This run uses the IHP SG13G2 PDK with a modified .lib file. The gates' delay, capacitance and power values were changed, so the results differ from those of the original IHP SG13G2. The other PDK files (.lef, .gds, wire RC) are unchanged.

File: src/rtl/amp_spi_responder_pkg.sv
// Shared definitions for the amplifier SPI gain responder: frame width, gain codes, FSM states.
// Latency: n/a (constants, types and a pure helper function only).
// Backpressure: n/a.
package amp_pkg;

    localparam int AMP_FRAME_W = 8;

    // 4-bit gain codes carried in each nibble of a frame
    localparam logic [3:0] GAIN_OFF  = 4'b0000;
    localparam logic [3:0] GAIN_M1   = 4'b0001;
    localparam logic [3:0] GAIN_M2   = 4'b0010;
    localparam logic [3:0] GAIN_M5   = 4'b0011;
    localparam logic [3:0] GAIN_M10  = 4'b0100;
    localparam logic [3:0] GAIN_M20  = 4'b0101;
    localparam logic [3:0] GAIN_M50  = 4'b0110;
    localparam logic [3:0] GAIN_M100 = 4'b0111;

    typedef enum logic [1:0] {
        IDLE  = 2'd0,
        SHIFT = 2'd1,
        LATCH = 2'd2
    } resp_state_t;

    // Codes above GAIN_M100 are reserved on the real part.
    function automatic logic code_ok(input logic [7:0] frame);
        return (frame[7:4] <= 4'd7) && (frame[3:0] <= 4'd7);
    endfunction

endpackage

File: src/rtl/amp_spi_responder_if.sv
// SPI gain-interface wires between the amplifier command initiator and its responder.
// Latency: n/a (wires only).
// Backpressure: none; the initiator owns sck/cs timing, the responder only echoes on amp_dout.
// Ports: spi_sck, spi_mosi, amp_cs (active low), amp_shdn (active high) from initiator; amp_dout back.
interface amp_spi_responder_if;
    logic spi_sck;
    logic spi_mosi;
    logic amp_cs;
    logic amp_shdn;
    logic amp_dout;

    modport master (output spi_sck, output spi_mosi, output amp_cs, output amp_shdn, input  amp_dout);
    modport slave  (input  spi_sck, input  spi_mosi, input  amp_cs, input  amp_shdn, output amp_dout);
endinterface

File: src/rtl/amp_spi_responder_sync_edge.sv
// Multi-flop synchronizer for one asynchronous input, with registered rise/fall pulses.
// Latency: STAGES + 1 clocks from input change to level/rise/fall outputs.
// Backpressure: none; pulses are single-cycle and must be consumed when asserted.
// Ports: clock, reset_n, din (async) -> level (synchronized), rise, fall (one-cycle pulses).
module sync_edge #(
    parameter int STAGES = 2
) (
    input  logic clock,
    input  logic reset_n,
    input  logic din,
    output logic level,
    output logic rise,
    output logic fall
);
    // Fewer than two stages is not metastability-safe, so clamp up.
    localparam int N = (STAGES < 2) ? 2 : STAGES;

    logic [N-1:0] sync_q;
    logic         hist_q;

    always_ff @(posedge clock or negedge reset_n) begin
        if (!reset_n) begin
            sync_q <= '0;
            hist_q <= 1'b0;
            rise   <= 1'b0;
            fall   <= 1'b0;
        end else begin
            sync_q <= {sync_q[N-2:0], din};
            hist_q <= sync_q[N-1];
            rise   <= sync_q[N-1] & ~hist_q;
            fall   <= ~sync_q[N-1] & hist_q;
        end
    end

    // The history flop is cycle-aligned with the registered edge pulses.
    assign level = hist_q;

endmodule

File: src/rtl/amp_spi_responder.sv
// SPI responder emulating the programmable amplifier: shifts in gain frames, echoes previous register.
// Latency: SYNC_STAGES + 2 clocks from an SPI pin edge to the resulting action; gain_valid/frame_error 1 clock after LATCH.
// Backpressure: none; the initiator paces frames, clock must be >= 4x spi_sck.
// Ports: clock, reset_n; spi (slave modport: sck, mosi, cs, shdn in, dout out);
//        gain_a, gain_b held codes; gain_valid / frame_error pulses; shutdown synchronized amp_shdn.
// Build option: define AMP_CODE_CHECK_EN to reject frames carrying reserved gain codes (nibble > 7).
module amp_spi_responder
    import amp_pkg::*;
#(
    parameter int FRAME_W     = AMP_FRAME_W,
    parameter int SYNC_STAGES = 2
) (
    input  logic                 clock,
    input  logic                 reset_n,
    amp_spi_responder_if.slave   spi,
    output logic [3:0]           gain_a,
    output logic [3:0]           gain_b,
    output logic                 gain_valid,
    output logic                 frame_error,
    output logic                 shutdown
);

    logic sck_lvl,  sck_rise,  sck_fall;
    logic mosi_lvl, mosi_rise, mosi_fall;
    logic cs_lvl,   cs_rise,   cs_fall;
    logic shdn_lvl, shdn_rise, shdn_fall;

    sync_edge #(.STAGES(SYNC_STAGES)) u_sync_sck  (.clock(clock), .reset_n(reset_n), .din(spi.spi_sck),
                                                   .level(sck_lvl),  .rise(sck_rise),  .fall(sck_fall));
    sync_edge #(.STAGES(SYNC_STAGES)) u_sync_mosi (.clock(clock), .reset_n(reset_n), .din(spi.spi_mosi),
                                                   .level(mosi_lvl), .rise(mosi_rise), .fall(mosi_fall));
    sync_edge #(.STAGES(SYNC_STAGES)) u_sync_cs   (.clock(clock), .reset_n(reset_n), .din(spi.amp_cs),
                                                   .level(cs_lvl),   .rise(cs_rise),   .fall(cs_fall));
    sync_edge #(.STAGES(SYNC_STAGES)) u_sync_shdn (.clock(clock), .reset_n(reset_n), .din(spi.amp_shdn),
                                                   .level(shdn_lvl), .rise(shdn_rise), .fall(shdn_fall));

    // Only the levels of mosi/shdn and the edges of sck/cs are meaningful here.
    logic unused_edges;
    assign unused_edges = ^{sck_lvl, mosi_rise, mosi_fall, shdn_rise, shdn_fall};

    resp_state_t            state_q, state_d;
    logic [AMP_FRAME_W-1:0] shift_q, shift_d;
    logic [AMP_FRAME_W-1:0] echo_q,  echo_d;
    logic [3:0]             cnt_q,   cnt_d;
    logic [3:0]             gain_a_d, gain_b_d;
    logic                   valid_d, err_d;
    logic                   frame_ok;

    always_ff @(posedge clock or negedge reset_n) begin
        if (!reset_n) begin
            state_q     <= IDLE;
            shift_q     <= '0;
            echo_q      <= '0;
            cnt_q       <= '0;
            gain_a      <= '0;
            gain_b      <= '0;
            gain_valid  <= 1'b0;
            frame_error <= 1'b0;
        end else begin
            state_q     <= state_d;
            shift_q     <= shift_d;
            echo_q      <= echo_d;
            cnt_q       <= cnt_d;
            gain_a      <= gain_a_d;
            gain_b      <= gain_b_d;
            gain_valid  <= valid_d;
            frame_error <= err_d;
        end
    end

    always_comb begin
        state_d  = state_q;
        shift_d  = shift_q;
        echo_d   = echo_q;
        cnt_d    = cnt_q;
        gain_a_d = gain_a;
        gain_b_d = gain_b;
        valid_d  = 1'b0;
        err_d    = 1'b0;

`ifdef AMP_CODE_CHECK_EN
        frame_ok = (cnt_q == 4'(FRAME_W)) && code_ok(shift_q);
`else
        frame_ok = (cnt_q == 4'(FRAME_W));
`endif

        if (shdn_lvl) begin
            // Shutdown overrides everything: gains cleared, any frame dropped silently.
            state_d  = IDLE;
            gain_a_d = GAIN_OFF;
            gain_b_d = GAIN_OFF;
        end else begin
            unique case (state_q)
                IDLE: begin
                    if (cs_fall) begin
                        state_d = SHIFT;
                        cnt_d   = '0;
                        shift_d = '0;
                        echo_d  = {gain_b, gain_a};
                    end
                end
                SHIFT: begin
                    // cs rising takes priority over a coincident sck edge.
                    if (cs_rise) begin
                        state_d = LATCH;
                    end else if (sck_rise && !cs_lvl) begin
                        shift_d = {shift_q[AMP_FRAME_W-2:0], mosi_lvl};
                        if (cnt_q != 4'hF) begin
                            cnt_d = cnt_q + 4'd1;
                        end
                    end else if (sck_fall && !cs_lvl) begin
                        echo_d = {echo_q[AMP_FRAME_W-2:0], 1'b0};
                    end
                end
                LATCH: begin
                    state_d = IDLE;
                    if (frame_ok) begin
                        gain_b_d = shift_q[7:4];
                        gain_a_d = shift_q[3:0];
                        valid_d  = 1'b1;
                    end else begin
                        err_d = 1'b1;
                    end
                end
                default: state_d = IDLE;
            endcase
        end
    end

    // Echo bit is only presented while a frame is being clocked.
    assign spi.amp_dout = (state_q == SHIFT) && echo_q[AMP_FRAME_W-1];
    assign shutdown     = shdn_lvl;

endmodule

File: src/flat_wrapper.sv
// flat-port wrapper written by rule: the top's interface ports become plain ports
module amp_spi_responder_flat import amp_pkg::*;
#(
    parameter int FRAME_W     = AMP_FRAME_W,
    parameter int SYNC_STAGES = 2
)
  (clock, reset_n, gain_a, gain_b, gain_valid, frame_error, shutdown, spi_spi_sck, spi_spi_mosi, spi_amp_cs, spi_amp_shdn, spi_amp_dout);
  amp_spi_responder_if spi_i ();
  input  logic clock;
  input  logic reset_n;
  output logic [3:0] gain_a;
  output logic [3:0] gain_b;
  output logic gain_valid;
  output logic frame_error;
  output logic shutdown;
  input wire logic [$bits(spi_i.spi_sck)-1:0] spi_spi_sck;
  input wire logic [$bits(spi_i.spi_mosi)-1:0] spi_spi_mosi;
  input wire logic [$bits(spi_i.amp_cs)-1:0] spi_amp_cs;
  input wire logic [$bits(spi_i.amp_shdn)-1:0] spi_amp_shdn;
  output wire logic [$bits(spi_i.amp_dout)-1:0] spi_amp_dout;
  assign spi_i.spi_sck = spi_spi_sck;
  assign spi_i.spi_mosi = spi_spi_mosi;
  assign spi_i.amp_cs = spi_amp_cs;
  assign spi_i.amp_shdn = spi_amp_shdn;
  assign spi_amp_dout = spi_i.amp_dout;
  amp_spi_responder #(.FRAME_W(FRAME_W), .SYNC_STAGES(SYNC_STAGES)) u_core (.clock(clock), .reset_n(reset_n), .spi(spi_i), .gain_a(gain_a), .gain_b(gain_b), .gain_valid(gain_valid), .frame_error(frame_error), .shutdown(shutdown));
endmodule
File: config.mk
export PLATFORM = ihp-sg13g2
export DESIGN_NAME = amp_spi_responder_flat
export DESIGN_NICKNAME = d
export VERILOG_FILES = /design/src/rtl/amp_spi_responder_pkg.sv /design/src/rtl/amp_spi_responder_if.sv /design/src/rtl/amp_spi_responder_sync_edge.sv /design/src/rtl/amp_spi_responder.sv /design/src/flat_wrapper.sv
export SDC_FILE = /design/constraint.sdc
export NUM_CORES = 1
export LEC_CHECK = 0
export ABC_CLOCK_PERIOD_IN_PS = 1900
export BUFFER_PORTS_ARGS = -buffer_cell sg13g2_buf_2
export CAP_MARGIN = 40
export CORE_MARGIN = 20
export CORE_UTILIZATION = 30
export CTS_BUF_LIST = sg13g2_buf_2 sg13g2_buf_4 sg13g2_buf_8
export DETAILED_ROUTE_END_ITERATION = 16
export GPL_ROUTABILITY_DRIVEN = 0
export LIB_FILES = /design/modified/sg13g2_stdcell_typ_1p20V_25C.lib
export PLACE_DENSITY = 0.57
export SETUP_SLACK_MARGIN = 0.3
export SYNTH_ARGS = -nofsm -noshare
export SYNTH_HDL_FRONTEND = slang
export SYNTH_HIERARCHICAL = 1
export SYNTH_SLANG_ARGS = --single-unit
File: constraint.sdc
create_clock -name clock -period 1.9 [get_ports clock]
set_input_delay 0 -clock clock [delete_from_list [all_inputs] [get_ports clock]]
set_output_delay 0 -clock clock [all_outputs]
set_load 0.05 [all_outputs]
File: ihp-sg13g2_excerpts/config.mk
# From ihp-sg13g2/config.mk (excerpt)
# A value set with ?= is a default, which the design's own settings replace.
export DONT_USE_CELLS += \
sg13g2_lgcp_1 \
sg13g2_sighold \
sg13g2_slgcp_1 \
sg13g2_dfrbp_2
export IO_PLACER_V ?= Metal2
export IO_PLACER_H ?= Metal3
export CORE_MARGIN ?= 17.5
export PLACE_DENSITY ?= 0.65
export MIN_ROUTING_LAYER    ?= Metal2
export MAX_ROUTING_LAYER    ?= Metal5
File: ihp-sg13g2_excerpts/tech.lef
# From ihp-sg13g2/lef/sg13g2_tech.lef (excerpt)
LAYER Metal1
  TYPE ROUTING ;
  DIRECTION HORIZONTAL ;
  PITCH 0.42 ;
  WIDTH 0.16 ;
END Metal1
LAYER Metal2
  TYPE ROUTING ;
  DIRECTION VERTICAL ;
  PITCH 0.48 ;
  WIDTH 0.20 ;
END Metal2
LAYER Metal3
  TYPE ROUTING ;
  DIRECTION HORIZONTAL ;
  PITCH 0.42 ;
  WIDTH 0.20 ;
END Metal3
LAYER Metal4
  TYPE ROUTING ;
  DIRECTION VERTICAL ;
  PITCH 0.48 ;
  WIDTH 0.20 ;
END Metal4
LAYER Metal5
  TYPE ROUTING ;
  DIRECTION HORIZONTAL ;
  PITCH 0.42 ;
  WIDTH 0.20 ;
END Metal5
# From ihp-sg13g2/lef/sg13g2_stdcell.lef (excerpt)
SITE CoreSite
  CLASS CORE ;
  SIZE 0.48 BY 3.78 ;
END CoreSite
File: ihp-sg13g2_excerpts/setRC.tcl
# From ihp-sg13g2/setRC.tcl (excerpt)
# Resistance in kohm and capacitance in pF, per um of wire. Final timing uses extracted values instead.
set_layer_rc -layer Metal2 -resistance 2.53519E-03 -capacitance 1.69121E-04
set_layer_rc -layer Metal3 -resistance 1.54329E-03 -capacitance 1.82832E-04
set_layer_rc -layer Metal4 -resistance 6.31424E-04 -capacitance 1.66454E-04
set_layer_rc -layer Metal5 -resistance 6.84051E-04 -capacitance 8.57431E-05
set_wire_rc -signal -resistance 2.07259E-03 -capacitance 1.73072E-04
set_wire_rc -clock -resistance 2.48603E-03 -capacitance 1.44812E-04
File: ihp-sg13g2_excerpts/modified/cells.lib
/* modified .lib (not the original values) */
/* An excerpt, not the whole library; the values are the modified ones that the flow read. Cells:
   for some kinds of gate, the type with the most instances after synthesis (run 1). Some cells of
   the worst setup path after layout (run 1) are included. Delay tables are given for some arcs of
   that path, cut to the rows and columns near its slews and loads. The other tables are samples,
   cut to their first index points. Other cells, attributes and tables are omitted. */
/* /design/modified/sg13g2_stdcell_typ_1p20V_25C.lib (modified) */
library (sg13g2_stdcell_typ_1p20V_25C) {
  delay_model : table_lookup;
  capacitive_load_unit (1,pf);
  leakage_power_unit : "1pW";
  time_unit : "1ns";
  voltage_unit : "1V";
  nom_voltage : 1.2;
  power_lut_template (POWER_7x7ds1) {
    variable_1 : input_transition_time;
    variable_2 : total_output_net_capacitance;
  }
  lu_table_template (TIMING_DELAY_7x7ds1) {
    variable_1 : input_net_transition;
    variable_2 : total_output_net_capacitance;
  }
  power_lut_template (passive_POWER_7x1ds1) {
    variable_1 : input_transition_time;
  }
  cell (sg13g2_a21oi_1) {
    area : 9.072;
    cell_leakage_power : 161.413;
    pin (Y) {
      direction : "output";
      function : "!((A1*A2)+B1)";
    }
    pin (A1) {
      direction : "input";
      capacitance : 0.00295364;
    }
    pin (A2) {
      direction : "input";
      capacitance : 0.0029885;
    }
    pin (B1) {
      direction : "input";
      capacitance : 0.00282072;
    }
  }
  cell (sg13g2_a21oi_2) {
    area : 14.5152;
    pin (Y) {
      direction : "output";
      function : "!((A1*A2)+B1)";
      timing () {
        related_pin : "A1";
        timing_sense : negative_unate;
        timing_type : combinational;
        cell_rise (TIMING_DELAY_7x7ds1) {
          index_1 ("0.0186, 0.0966");
          index_2 ("0.001, 0.0468");
          values ( \
            "0.0525077, 0.21958", \
            "0.0827764, 0.259398" \
          );
        }
      }
    }
    pin (A1) {
      direction : "input";
      capacitance : 0.00569678;
    }
    pin (A2) {
      direction : "input";
      capacitance : 0.00595867;
    }
    pin (B1) {
      direction : "input";
      capacitance : 0.00552731;
    }
  }
  cell (sg13g2_and2_1) {
    area : 9.072;
    cell_leakage_power : 177.517;
    pin (X) {
      direction : "output";
      function : "(A*B)";
      timing () {
        related_pin : "A";
        timing_sense : positive_unate;
        timing_type : combinational;
        cell_rise (TIMING_DELAY_7x7ds1) {
          index_1 ("0.0186, 0.0966, 0.174");
          index_2 ("0.001, 0.0234, 0.039");
          values ( \
            "0.0590048, 0.120223, 0.159119", \
            "0.0876536, 0.149738, 0.188566", \
            "0.106454, 0.169274, 0.208303" \
          );
        }
      }
    }
    pin (A) {
      direction : "input";
      capacitance : 0.00272054;
    }
    pin (B) {
      direction : "input";
      capacitance : 0.00271365;
    }
  }
  cell (sg13g2_buf_4) {
    area : 14.5152;
    cell_leakage_power : 280.004;
    pin (X) {
      direction : "output";
      function : "A";
    }
    pin (A) {
      direction : "input";
      capacitance : 0.00370215;
    }
  }
  cell (sg13g2_buf_8) {
    area : 23.5872;
    pin (X) {
      direction : "output";
      function : "A";
      timing () {
        related_pin : "A";
        timing_sense : positive_unate;
        timing_type : combinational;
        cell_fall (TIMING_DELAY_7x7ds1) {
          index_1 ("0.0186, 0.0966, 0.174");
          index_2 ("0.001, 0.1872");
          values ( \
            "0.0813226, 0.165873", \
            "0.129255, 0.215367", \
            "0.161169, 0.250072" \
          );
        }
      }
    }
    pin (A) {
      direction : "input";
      capacitance : 0.00856578;
    }
  }
  cell (sg13g2_dfrbpq_1) {
    area : 48.9888;
    cell_leakage_power : 622.83;
    pin (Q) {
      direction : "output";
      function : "IQ";
      timing () {
        related_pin : "CLK";
        timing_sense : non_unate;
        timing_type : rising_edge;
        cell_fall (TIMING_DELAY_7x7ds1) {
          index_1 ("0.0186, 0.0966, 0.174");
          index_2 ("0.001, 0.0234, 0.039");
          values ( \
            "0.237599, 0.322042, 0.375346", \
            "0.295517, 0.380154, 0.433669", \
            "0.334453, 0.419045, 0.472501" \
          );
        }
      }
    }
    pin (CLK) {
      direction : "input";
      capacitance : 0.00288047;
      internal_power () {
        rise_power (passive_POWER_7x1ds1) {
          index_1 ("0.0186, 0.0966");
          values ( \
            "0.00905838, 0.00874161" \
          );
        }
      }
    }
    pin (D) {
      direction : "input";
      capacitance : 0.0014764;
    }
    pin (RESET_B) {
      direction : "input";
      capacitance : 0.00529013;
    }
    ff (IQ,IQN) {
      clear : "RESET_B'";
      clocked_on : "CLK";
      next_state : "D";
    }
  }
  cell (sg13g2_inv_1) {
    area : 5.4432;
    cell_leakage_power : 82.5342;
    pin (Y) {
      direction : "output";
      function : "!(A)";
      timing () {
        related_pin : "A";
        timing_sense : negative_unate;
        timing_type : combinational;
        cell_rise (TIMING_DELAY_7x7ds1) {
          index_1 ("0.0186, 0.0966");
          index_2 ("0.001, 0.0234, 0.039");
          values ( \
            "0.0199478, 0.08235, 0.124293", \
            "0.0386384, 0.123558, 0.167172" \
          );
        }
      }
    }
    pin (A) {
      direction : "input";
      capacitance : 0.00255203;
    }
  }
  cell (sg13g2_mux2_1) {
    area : 18.144;
    cell_leakage_power : 416.313;
    pin (X) {
      direction : "output";
      function : "(!S*A0)+(S*A1)";
      timing () {
        related_pin : "A0";
        timing_sense : positive_unate;
        timing_type : combinational;
        cell_rise (TIMING_DELAY_7x7ds1) {
          index_1 ("0.0186, 0.0966, 0.174");
          index_2 ("0.001, 0.0234");
          values ( \
            "0.101869, 0.192928", \
            "0.147661, 0.239148", \
            "0.178822, 0.271461" \
          );
        }
      }
      internal_power () {
        related_pin : "S";
        rise_power (POWER_7x7ds1) {
          index_1 ("0.0186, 0.0966");
          index_2 ("0.001, 0.0234, 0.039");
          values ( \
            "0.00880447, 0.00917365, 0.00920032", \
            "0.00871587, 0.00906633, 0.00912298" \
          );
        }
      }
    }
    pin (A0) {
      direction : "input";
      capacitance : 0.00342008;
    }
    pin (A1) {
      direction : "input";
      capacitance : 0.00354807;
    }
    pin (S) {
      direction : "input";
      capacitance : 0.00621188;
    }
  }
  cell (sg13g2_nand3_1) {
    area : 9.072;
    cell_leakage_power : 82.8256;
    pin (Y) {
      direction : "output";
      function : "!(A*B*C)";
      timing () {
        related_pin : "A";
        timing_sense : negative_unate;
        timing_type : combinational;
        cell_rise (TIMING_DELAY_7x7ds1) {
          index_1 ("0.0186, 0.0966");
          index_2 ("0.001, 0.0234, 0.039");
          values ( \
            "0.0309985, 0.108159, 0.160477", \
            "0.059646, 0.160165, 0.214166" \
          );
        }
      }
    }
    pin (A) {
      direction : "input";
      capacitance : 0.00264939;
    }
    pin (B) {
      direction : "input";
      capacitance : 0.00276873;
    }
    pin (C) {
      direction : "input";
      capacitance : 0.00274084;
    }
  }
  cell (sg13g2_nor2b_1) {
    area : 9.072;
    cell_leakage_power : 164.125;
    pin (Y) {
      direction : "output";
      function : "!(A+!B_N)";
      timing () {
        related_pin : "A";
        timing_sense : negative_unate;
        timing_type : combinational;
        cell_rise (TIMING_DELAY_7x7ds1) {
          index_1 ("0.0186, 0.0966, 0.174");
          index_2 ("0.001, 0.0234");
          values ( \
            "0.049804, 0.237004", \
            "0.0821383, 0.286738", \
            "0.099569, 0.333891" \
          );
        }
      }
      internal_power () {
        related_pin : "B_N";
        rise_power (POWER_7x7ds1) {
          index_1 ("0.0186, 0.0966, 0.174");
          index_2 ("0.001, 0.0234");
          values ( \
            "0.00502072, 0.00521318", \
            "0.00490607, 0.00515243", \
            "0.0048677, 0.00509397" \
          );
        }
      }
    }
    pin (A) {
      direction : "input";
      capacitance : 0.003362;
    }
    pin (B_N) {
      direction : "input";
      capacitance : 0.00260582;
    }
  }
  cell (sg13g2_o21ai_1) {
    area : 9.072;
    cell_leakage_power : 126.64;
    pin (Y) {
      direction : "output";
      function : "!((A1+A2)*B1)";
      timing () {
        related_pin : "A1";
        timing_sense : negative_unate;
        timing_type : combinational;
        cell_rise (TIMING_DELAY_7x7ds1) {
          index_1 ("0.0186, 0.0966");
          index_2 ("0.001, 0.0234, 0.039");
          values ( \
            "0.0641678, 0.214682, 0.317745", \
            "0.0915344, 0.245791, 0.349125" \
          );
        }
      }
    }
    pin (A1) {
      direction : "input";
      capacitance : 0.00300068;
    }
    pin (A2) {
      direction : "input";
      capacitance : 0.00297313;
    }
    pin (B1) {
      direction : "input";
      capacitance : 0.00285657;
    }
  }
  cell (sg13g2_or2_1) {
    area : 9.072;
    cell_leakage_power : 180.385;
    pin (X) {
      direction : "output";
      function : "(A+B)";
      timing () {
        related_pin : "A";
        timing_sense : positive_unate;
        timing_type : combinational;
        cell_fall (TIMING_DELAY_7x7ds1) {
          index_1 ("0.0186, 0.0966, 0.174");
          index_2 ("0.001, 0.0234");
          values ( \
            "0.152074, 0.258097", \
            "0.200224, 0.307595", \
            "0.233856, 0.343987" \
          );
        }
      }
      timing () {
        related_pin : "B";
        timing_sense : positive_unate;
        timing_type : combinational;
        cell_fall (TIMING_DELAY_7x7ds1) {
          index_1 ("0.0186, 0.0966");
          index_2 ("0.001, 0.0234");
          values ( \
            "0.141067, 0.247304", \
            "0.193482, 0.301138" \
          );
        }
      }
    }
    pin (A) {
      direction : "input";
      capacitance : 0.00269094;
    }
    pin (B) {
      direction : "input";
      capacitance : 0.00250386;
    }
  }
  cell (sg13g2_or4_1) {
    area : 14.5152;
    pin (X) {
      direction : "output";
      function : "(A+B+C+D)";
      timing () {
        related_pin : "B";
        timing_sense : positive_unate;
        timing_type : combinational;
        cell_fall (TIMING_DELAY_7x7ds1) {
          index_1 ("0.0186, 0.0966");
          index_2 ("0.001, 0.0234, 0.039");
          values ( \
            "0.297373, 0.439943, 0.507572", \
            "0.340876, 0.483703, 0.551629" \
          );
        }
      }
    }
    pin (A) {
      direction : "input";
      capacitance : 0.00282076;
    }
    pin (B) {
      direction : "input";
      capacitance : 0.00272189;
    }
    pin (C) {
      direction : "input";
      capacitance : 0.00268619;
    }
    pin (D) {
      direction : "input";
      capacitance : 0.0025967;
    }
  }
}
The following results are with the modified .lib, not the original.
=== Yosys cells after proc, flatten, opt, wreduce, memory -nomap -nowiden ===
Cells that the tools add are included.

* Add/subtract/negate cells: 1
* Equality and inequality tests: 12
* Mux-type cells: 30
* Reduce and logical (&&, ||, !) cells: 13
* Bitwise logic cells: 9

{| class="wikitable"
|+ Operators with widths
! cell !! number
|-
| 8-bit two-way mux || 7
|-
| 4-bit two-way mux || 10
|-
| 8-bit one-hot mux with 2 select lines || 2
|-
| 6-bit AND reduction || 2
|-
| 4-bit one-hot mux with 2 select lines || 1
|-
| 1-bit two-way mux || 6
|-
| 2-bit two-way mux || 3
|-
| 2-bit by 1-bit != test with 1-bit output, second input constant || 3
|-
| 2-bit != test, second input constant || 3
|-
| 3-bit != test, second input constant || 2
|-
| 2-bit nonzero test || 3
|-
| 1-bit inverter || 5
|-
| 5-bit AND reduction || 1
|-
| 4-bit by 1-bit adder with 4-bit output, second input constant || 1
|-
| 1-bit bitwise AND || 4
|-
| 4-bit equality test, second input constant || 1
|-
| 4-bit != test, second input constant || 1
|-
| 2-bit one-hot mux with 2 select lines || 1
|-
| 2-bit AND reduction || 2
|-
| 1-bit logical AND || 3
|-
| 2-bit by 1-bit equality test with 1-bit output, second input constant || 1
|-
| 2-bit equality test, second input constant || 1
|-
| 2-bit logical NOT || 1
|-
| 1-bit logical NOT || 1
|}

* Output and inout bits: 12
* Register bits: 48
* Input port bits: 6

=== Longest topological paths before layout ===
Gate-level depths: netlist (run 1).

* Word-level depth: 6
* Depth in mapped cells: 7

=== By module ===
Netlist (run 1), hierarchy kept.

{| class="wikitable"
|+ By module, submodules not included
! module !! times used !! area an instance (µm²) !! sequential area each (µm²) !! cells an instance
|-
| amp_spi_responder || 1 || 2759.7 || 1567.6 || 142
|-
| sync_edge || 4 || 263.1 || 244.9 || 7
|}

=== Worst setup path after synthesis (run 1) ===
No wires, ideal clock.

* Path type: reg-to-reg
* Start point: reg u_core.u_sync_shdn.hist_q, in the netlist u_core/u_sync_shdn/level
* End point: reg u_core.echo_q[6]
* Library setup time: 0.193 ns
* Slack: 0.261 ns
* Cell stages (with the launch flop): 6
* Arrival time: 1.446 ns
* Clock period less this slack: 1.639 ns
* Path through: dfrbpq_1 > or2_1 > a21oi_1 > nor2b_1 > buf_2 > mux2_1

* Cells in the longest elaborated chain, start to end: 2

{| class="wikitable"
|+ Ends and longest elaborated chain
! what !! RTL line !! RTL
|-
| start: declaration || amp_spi_responder_sync_edge.sv:19 || <nowiki>logic hist_q;</nowiki>
|-
| start signal: assignment || amp_spi_responder_sync_edge.sv:29 || <nowiki>hist_q <= sync_q[N-1];</nowiki>
|-
| 1-bit inverter (no line) || -- ||
|-
| 6-bit AND reduction (no line) || -- ||
|-
| end signal: assignment || amp_spi_responder.sv:62 || <nowiki>echo_q <= echo_d;</nowiki>
|-
| end: declaration || amp_spi_responder.sv:43 || <nowiki>logic [AMP_FRAME_W-1:0] echo_q, echo_d;</nowiki>
|}

Every way passes these cells.
A chain may end at the register's enable or synchronous reset.

=== Final worst setup path (run 1) ===
* Start point: reg u_core.cnt_q[0]
* End point: reg u_core.gain_b[0]

* Cells in the longest elaborated chain, start to end: 3

{| class="wikitable"
|+ Ends and longest elaborated chain
! what !! RTL line !! RTL
|-
| start: declaration || amp_spi_responder.sv:44 || <nowiki>logic [3:0] cnt_q, cnt_d;</nowiki>
|-
| start signal: assignment || amp_spi_responder.sv:63 || <nowiki>cnt_q <= cnt_d;</nowiki>
|-
| 4-bit equality test || amp_spi_responder.sv:84 || <nowiki>frame_ok = (cnt_q == 4'(FRAME_W));</nowiki>
|-
| 2-bit nonzero test (no line) || -- ||
|-
| 2-bit AND reduction (no line) || -- ||
|-
| end signal: assignment || amp_spi_responder.sv:65 || <nowiki>gain_b <= gain_b_d;</nowiki>
|-
| end: declaration || amp_spi_responder.sv:17 || <nowiki>output logic [3:0] gain_b,</nowiki>
|}

Every way passes these cells.

=== Cells and area after synthesis (run 1), for the excerpt's cell types ===
{| class="wikitable"
|+ Instances and area
! cell !! number !! total area (µm²)
|-
| dfrbpq_1 || 52 || 2547.4
|-
| mux2_1 || 14 || 254.0
|-
| nor2b_1 || 14 || 127.0
|-
| nand3_1 || 12 || 108.9
|-
| inv_1 || 12 || 65.3
|-
| o21ai_1 || 11 || 99.8
|-
| or2_1 || 7 || 63.5
|-
| a21oi_1 || 6 || 54.4
|-
| a21oi_2 || 5 || 72.6
|-
| buf_4 || 4 || 58.1
|-
| and2_1 || 2 || 18.1
|-
| or4_1 || 1 || 14.5
|-
| types not in the excerpt (12) || 30 || 328.4
|-
| all cells || 170 || 3812.0
|}

=== Worst setup path after layout (run 1), arc by arc ===
Extracted parasitics: loads include the wires, and delays are computed at the effective capacitance, not at the whole load.

* Path type: reg-to-reg
* Launch clock arrival: 0.3096 ns

{| class="wikitable"
|+ Arcs
! cell !! arc !! edges !! input wire delay (ns) !! slew at the input (ns) !! fanout !! load capacitance (pF) !! arc delay (ns) !! arrival at the output (ns)
|-
| dfrbpq_1 || CLK->Q || rise->fall || 0.0000 || 0.0644 || 2 || 0.0062 || 0.2911 || 0.6007
|-
| or2_1 || A->X || fall->fall || 0.0000 || 0.0436 || 2 || 0.0070 || 0.1962 || 0.7970
|-
| or4_1 || B->X || fall->fall || 0.0000 || 0.0633 || 1 || 0.0099 || 0.3787 || 1.1757
|-
| buf_8 || A->X || fall->fall || 0.0001 || 0.1025 || 8 || 0.0413 || 0.1502 || 1.3259
|-
| buf_8 || A->X || fall->fall || 0.0007 || 0.0419 || 3 || 0.0123 || 0.1008 || 1.4273
|-
| or2_1 || B->X || fall->fall || 0.0001 || 0.0271 || 1 || 0.0065 || 0.1731 || 1.6005
|-
| a21oi_2 || A1->Y || fall->rise || 0.0001 || 0.0606 || 1 || 0.0028 || 0.0756 || 1.6762
|}

* Arrival time: 1.6762 ns
* Data required time: 2.0102 ns
* Slack: 0.3341 ns

The following results are with the modified .lib, not the original.
==> results of run 1 <==
## layout make-up
type,count,area [µm²]
Clock inverter,7,38.10
Multi-Input combinational cell,93,1036
Fill cell,736,7441
Inverter,12,65.32
Clock buffer,9,130.6
Timing Repair Buffer,45,462.7
Sequential cell,48,2359
## final timing paths
| kind | start | endpoint | slack (ns) | cells past startpoint |
|---|---|---|---|---|
| setup / recovery | u_core/cnt_q[0]$_DFFE_PN0P_ | u_core/gain_b[0]$_DFFE_PN0P_ | 0.33 | 6 |
| hold / removal | reset_n | u_core/state_q[0]$_DFFE_PN0P_ | 0.04 | 1 |
| setup reg to reg | u_core/cnt_q[0]$_DFFE_PN0P_ | u_core/gain_b[0]$_DFFE_PN0P_ | 0.33 | 6 |
| hold reg to reg | u_core/u_sync_mosi/sync_q[0]$_DFF_PN0_ | u_core/u_sync_mosi/sync_q[1]$_DFF_PN0_ | 0.31 | 0 |
| max in group asynchronous | reset_n | u_core/gain_b[3]$_DFFE_PN0P_ | 1.20 | 3 |
| min in group clock | spi_spi_sck | u_core/u_sync_sck/sync_q[0]$_DFF_PN0_ | 0.29 | 2 |
## cell usage in the layout, fill, tap and decap left out
master                 n
sg13g2_o21ai_1        11
sg13g2_or4_1           1
sg13g2_dfrbpq_2        4
sg13g2_a21oi_2         5
sg13g2_nand2b_2        1
sg13g2_buf_1          16
sg13g2_and2_1          2
sg13g2_nand3_1        12
sg13g2_dlygate4sd3_1   4
sg13g2_nor4_1          1
sg13g2_nor3_1          2
sg13g2_mux2_1         14
sg13g2_nand2b_1        4
sg13g2_mux2_2          3
sg13g2_nand2_1         9
sg13g2_dfrbpq_1       44
sg13g2_a22oi_1         1
sg13g2_buf_4          11
sg13g2_a21oi_1         6
sg13g2_nor2b_1         9
sg13g2_buf_2          20
sg13g2_a221oi_1        1
sg13g2_or2_1           7
sg13g2_nand4_1         1
sg13g2_buf_8           3
sg13g2_inv_1          19
sg13g2_nor2_1          2
sg13g2_nor2b_2         1
## sequential cells by signal (all words and copies together) (netlist names), 2 cells and up
name and flops:
u_core/u_sync_cs/sync_q 2, u_core/state_q 2, u_core/u_sync_mosi/sync_q 2, u_core/echo_q 8, u_core/shift_q 8, u_core/gain_b 4, u_core/gain_a 4, u_core/u_sync_sck/sync_q 2
u_core/u_sync_shdn/sync_q 2, u_core/cnt_q 4
## metrics by stage
stage	instances	setup slack [ns]	hold WS (ns)	area, µm²	util (%)
floorplan	162	0.3676	0.04963	3582	-
global placement	188	0.1761	0.1309	3736	32.39
detailed placement	188	0.1817	0.1312	3736	32.39
CTS	210	0.3204	0.04855	4003	34.71
global route	214	0.2925	0.02615	4091	35.48
finish	214	0.3341	0.03888	4091	35.48
## report_power, final
| part | switching, mW | internal [mW] |
|---|---|---|
| registers | 0.0107 | 1.14 |
| clock network | 0.219 | 0.198 |
| logic | 0.0516 | 0.0457 |
| total | 0.281 | 1.38 |
## critical path, stage by stage (launching register included)
cell             delay, ns
sg13g2_dfrbpq_1       0.29
sg13g2_or2_1          0.20
sg13g2_or4_1          0.38
sg13g2_buf_8          0.15
sg13g2_buf_8          0.10
sg13g2_or2_1          0.17
sg13g2_a21oi_2        0.08
## repair_timing
item,CTS,global route
endpoints found under the setup margin,21,20
hold buffers,4,0
pin swaps,1,2
hold endpoints to repair,4,0
setup buffers,2,4
gates resized for setup,5,10
## routing by layer
metal	vias to the layer above	GRT usage (%)	part of all wire [%]
Metal4	0	0	1.1
Metal5	-	0	0
Metal3	13	4.922	44
Metal1	684	-	-
Metal2	531	8.300	55
==> run summary, run 1 <==
* **Bufs on Longest Clock Path** 2
* **H-tree level count** 3
* **quantity of I/O buffers inserted on ports** 17
* **max-cap violations** 0
* **max-fanout violation count** 0
* **diode insertion count for antenna repair** 0
* **post-route total power** 1.661 mW
* **critical path fanouts, max** 8
* **power density over cell area** 405.9 mW/mm²
* **final critical-path share of the clock period** 82.42%
* **Tap Cells** 0
* **remaining antenna violation count** 0
* **DIE AREA** 0.02227 mm²
* **initial antenna violation count** 0
* **total core area** 0.01153 mm²
* **clock tree from TritonCTS** built
* **syn_area_per_cell** 22.10 µm²
* **Yosys warning total** 8
* **CP startpoint kind** flop
* **setup TNS** 0 ns
* **Metal3 routed WL** 2102 µm
* **TritonCTS sink count** 48
* **setup repair after global routing missed its margin** true
* **io pins** 18
* **total standard cell area after synthesis** 0.003580 mm²
* **die height** 149.2 µm
* **Routed Metal4 length** 53 µm
* **pin count of the biggest net entering global routing** 9
* **Clock Root Buffer** sg13g2_buf_4
* **total length of routed wires** 4814 µm
* **final hold violation count** 0
* **number of vias in the routed layout** 1228
* **Residual DRC** 0
* **leftover overflow at the end of global routing** 0
* **detailed placement HPWL** 3373 µm
* **Starting Density** 31.04%
* **critical setup path kind** reg2reg
* **average detailed-routed wire length per instance** 22.50 µm
* **arrival time of the worst setup path** 1.68 ns
* **proportion of layout cells with a drive suffix above 1** 22.43%
* **clock input transition at the sequential cells of the worst setup and hold paths** 0.06 ns
* **kind of path behind the tightest hold check** in2async
* **first-pass GRT wire length** 7689 µm
* **first drt pass iteration count** 4
* **Clock Skews** 0.006723 ns
* **total count of max-transition violations in the final report** 0
* **area growth from synthesis to layout** 14.29%
* **# nets final** 215
* **combined global-route utilization of all metal layers** 3.203%
* **number of global-route vias before repair** 1276
* **site row count** 28
* **capturing element type of the critical path** flop
* **worst skew pair latency** 0.31 ns
* **number of buffers added by the clock tree synthesis step** 9
* **status** complete, no violations
* **min cycle time layout** 1.566 ns
* **horizontal extent of the die** 149.2 µm
* **relative slew slack** 87.42%
* **Max VDD drop** 3439 µV
* **nets in the synthesized netlist** 168
* **Routed Metal2 length** 2659 µm
* **pin slew with the least headroom to its limit** 0.3155 ns
* **Iter 0 DRT Violations** 67
* **required time of the worst setup path** 2.01 ns
* **achievable frequency** 0.6386 GHz
* **number of cells produced by synthesis** 162
* **total of endpoints with negative setup slack in the final report** 0
* **via count normalized by instance count** 5.738
* **static leakage** 426.8 nW
Note: power is estimated with default switching activity, not from simulation.
==> run 2, diff against run 1 <==
--- a/config.mk
+++ b/config.mk
@@ -5,7 +5,8 @@
 export SDC_FILE = /design/constraint.sdc
 export NUM_CORES = 1
 export LEC_CHECK = 0
-export ABC_CLOCK_PERIOD_IN_PS = 1900
+export ABC_AREA = 1
+export ABC_CLOCK_PERIOD_IN_PS = 1400
 export BUFFER_PORTS_ARGS = -buffer_cell sg13g2_buf_2
 export CAP_MARGIN = 40
 export CORE_MARGIN = 20
@@ -14,7 +15,7 @@
 export DETAILED_ROUTE_END_ITERATION = 16
 export GPL_ROUTABILITY_DRIVEN = 0
 export LIB_FILES = /design/modified/sg13g2_stdcell_typ_1p20V_25C.lib
-export PLACE_DENSITY = 0.57
+export PLACE_DENSITY = 0.58
 export SETUP_SLACK_MARGIN = 0.3
 export SYNTH_ARGS = -nofsm -noshare
 export SYNTH_HDL_FRONTEND = slang
==> constraint.sdc (replaced) <==
create_clock -name clock -period 1.4 [get_ports clock]
set_input_delay 0 -clock clock [delete_from_list [all_inputs] [get_ports clock]]
set_output_delay 0 -clock clock [all_outputs]
set_load 0.05 [all_outputs]
The following results are with the modified .lib, not the original.
==> run 2 against run 1 <==
Register-to-register slack got worse by 0.19 ns. Clock skew rose by 0.0018 ns. Clock power rose by 36%. Largest power group unchanged. Highest routed layer unchanged. Count of clock-buffer cells in the layout did not move.
==> run summary, run 2 <==
* **achievable frequency** 0.7991 GHz, +25%
* **highest-delay cell along the critical path** sg13g2_dfrbpq_2
* **Clock Skews** 0.008542 ns, +0.001819 ns
* **Residual DRC** 0, unchanged
* **quantity of I/O buffers inserted on ports** 17, unchanged
* **static leakage** 408.3 nW, -4.3%
* **io pins** 18, unchanged
* **pin count of the biggest net entering global routing** 9, unchanged
* **remaining antenna violation count** 0, unchanged
* **proportion of layout cells with a drive suffix above 1** 28.74%, +6.3 points
* **reg-to-reg setup timing slack** 0.15 ns, -0.19 ns
* **multi-input gate area in the final layout** 0.001054 mm², +1.8%
* **TritonCTS sink count** 48, unchanged
* **pin slew with the least headroom to its limit** 0.2888 ns, -0.02674 ns
* **most frequent cells in the layout** sg13g2_nand2_1 (44), sg13g2_dfrbpq_1 (44), sg13g2_o21ai_1 (34)
* **kind of path behind the tightest hold check** in2async
* **max-cap violations** 0, unchanged
* **Metal3 routed WL** 2262 µm, +7.6%
* **total core area** 0.01153 mm², unchanged
* **cells along the critical path** inv_4 -> nand2_2 -> buf_8 -> inv_8 -> nand2_2 -> and3_2 -> inv_8 -> buf_16 -> nand2_2 -> o21ai_1
* **setup repair after global routing missed its margin** true
* **H-tree level count** 3, unchanged
* **area used by sequential logic in the layout** 0.002359 mm², unchanged
* **first-pass GRT wire length** 8373 µm, +8.9%
* **Highest Signal Layer** Metal4
* **tightest hold margin** 0.06347 ns, +0.02459 ns
* **relative slew slack** 88.48%, +1.1 points
* **max-fanout violation count** 0, unchanged
* **Clock Root Buffer** sg13g2_buf_4
* **minimum setup slack after placement** 0.07839 ns, -0.1033 ns
* **Routed Metal2 length** 2937 µm, +10%
* **average detailed-routed wire length per instance** 20.44 µm, -9.2%
* **Tap Cells** 0, unchanged
* **die height** 149.6 µm, +0.22%
* **Max VDD drop** 4169 µV, +21%
* **critical setup path kind** reg2reg
* **min cycle time layout** 1.251 ns, -0.3145 ns
* **number of cells produced by synthesis** 196, +21%
* **number of vias in the routed layout** 1374, +12%
* **DIE AREA** 0.02237 mm², +0.45%
* **total count of max-transition violations in the final report** 0, unchanged
* **horizontal extent of the die** 149.6 µm, +0.22%
* **clock tree from TritonCTS** built
* **total length of routed wires** 5334 µm, +11%
* **Worst Path Buf+Inv** 5, +3
* **detailed placement HPWL** 3639 µm, +7.9%
* **registers with the most flip-flops** u_core/echo_q: 8 flops, u_core/shift_q: 8 flops
* **required time of the worst setup path** 1.51 ns, -0.50 ns
* **Max stage delay on crit path** 0.34 ns, -0.04 ns
* **area growth from synthesis to layout** 25.09%
* **Yosys warning total** 8, unchanged
* **diode insertion count for antenna repair** 0, unchanged
* **post-route total power** 2.375 mW, +43%
* **arrival time of the worst setup path** 1.36 ns, -0.32 ns
* **Fill cells** 714, -3.0%
* **Post-Place Cell Area** 0.003825 mm², +2.4%
* **initial antenna violation count** 0, unchanged
* **Bufs on Longest Clock Path** 2, unchanged
* **CP startpoint kind** flop
* **Routed Metal4 length** 133 µm, +150%
* **number of global-route vias before repair** 1411, +11%
* **clock input transition at the sequential cells of the worst setup and hold paths** 0.06 ns, about the same
* **Starting Density** 31.23%, +0.19 points
* **reg-to-reg startpoint** u_core/state_q[1]$_DFFE_PN0P_
* **endpoint of the worst-slack reg-to-reg timing path** u_core/shift_q[7]$_DFFE_PN0P_
* **final hold violation count** 0, unchanged
* **critical path's most frequent cell** sg13g2_nand2_2
* **Final Core Density** 39.07%, +3.6 points
* **stages on the worst setup path** 10, +4
* **critical path fanouts, max** 8, unchanged
* **site row count** 28, unchanged
* **power density over cell area** 527.1 mW/mm², +30%
* **syn_area_per_cell** 18.38 µm², -17%
* **# nets final** 263, +22%
* **Worst Setup Slack, final** 0.1485 ns, -0.1855 ns
* **final cell area excluding filler cells** 0.004505 mm², +10%
* **worst skew pair latency** 0.31 ns, about the same
* **count of non-filler cells in the finished layout** 261, +22%
* **leftover overflow at the end of global routing** 0, unchanged
* **Iter 0 DRT Violations** 64, -4.5%
* **total standard cell area after synthesis** 0.003602 mm², +0.61%
* **first drt pass iteration count** 4, unchanged
* **status** complete, no violations
* **combined global-route utilization of all metal layers** 3.461%, +0.26 points
* **Largest delay share family, worst path** flip-flops
* **via count normalized by instance count** 5.264, -8.3%
* **setup TNS** 0 ns, unchanged
* **nets in the synthesized netlist** 202, +20%
* **Worst R2R Path Depth** 10, +4
* **capturing element type of the critical path** flop
* **Post-Place Cells** 224, +19%
* **total of endpoints with negative setup slack in the final report** 0, unchanged
* **final critical-path share of the clock period** 89.39%, +7.0 points
* **number of buffers added by the clock tree synthesis step** 9, unchanged
-- run 2: worst max-delay path by stage --
stage / from / to / slack (ns)
CTS: u_core/state_q[1]$_DFFE_PN0P_ / spi_amp_dout / 0.15
global route: u_core/state_q[1]$_DFFE_PN0P_ / u_core/echo_q[2]$_DFFE_PN0P_ / 0.04
global placement: u_core/cnt_q[1]$_DFFE_PN0P_ / u_core/gain_b[1]$_DFFE_PN0P_ / 0.1
finish: u_core/state_q[1]$_DFFE_PN0P_ / u_core/shift_q[7]$_DFFE_PN0P_ / 0.15
detailed placement: u_core/state_q[0]$_DFFE_PN0P_ / u_core/echo_q[4]$_DFFE_PN0P_ / 0.08
floorplan: u_core/u_sync_shdn/level$_DFF_PN0_ / u_core/echo_q[1]$_DFFE_PN0P_ / 0.18
-- run 2: what timing repair did --
item	CTS	global route
resized for setup	32	12
hold buffers	4	0
hold endpoints to repair	4	0
setup buffers	14	4
pin swaps	7	10
setup endpoints to repair	30	30
-- run 2: where the power goes --
part | total (mW) | switching [mW] | internal, mW
clock | 0.567 | 0.301 | 0.266
combinational | 0.216 | 0.0987 | 0.117
sequential | 1.59 | 0.0237 | 1.57
-- run 2: routing by layer --
metal	vias to the layer above	global-route usage, %
Metal1	788	-
Metal2	564	8.435
Metal3	22	5.721
Metal4	0	0
Metal5	-	0
-- run 2: layout make-up --
type,instances,share of cell area (%)
clock buffer,9,2.900
clock inverter,6,0.7249
inverter,24,3.786
multi-input combinational,118,23.40
sequential,48,52.36
timing repair buffer,56,16.83
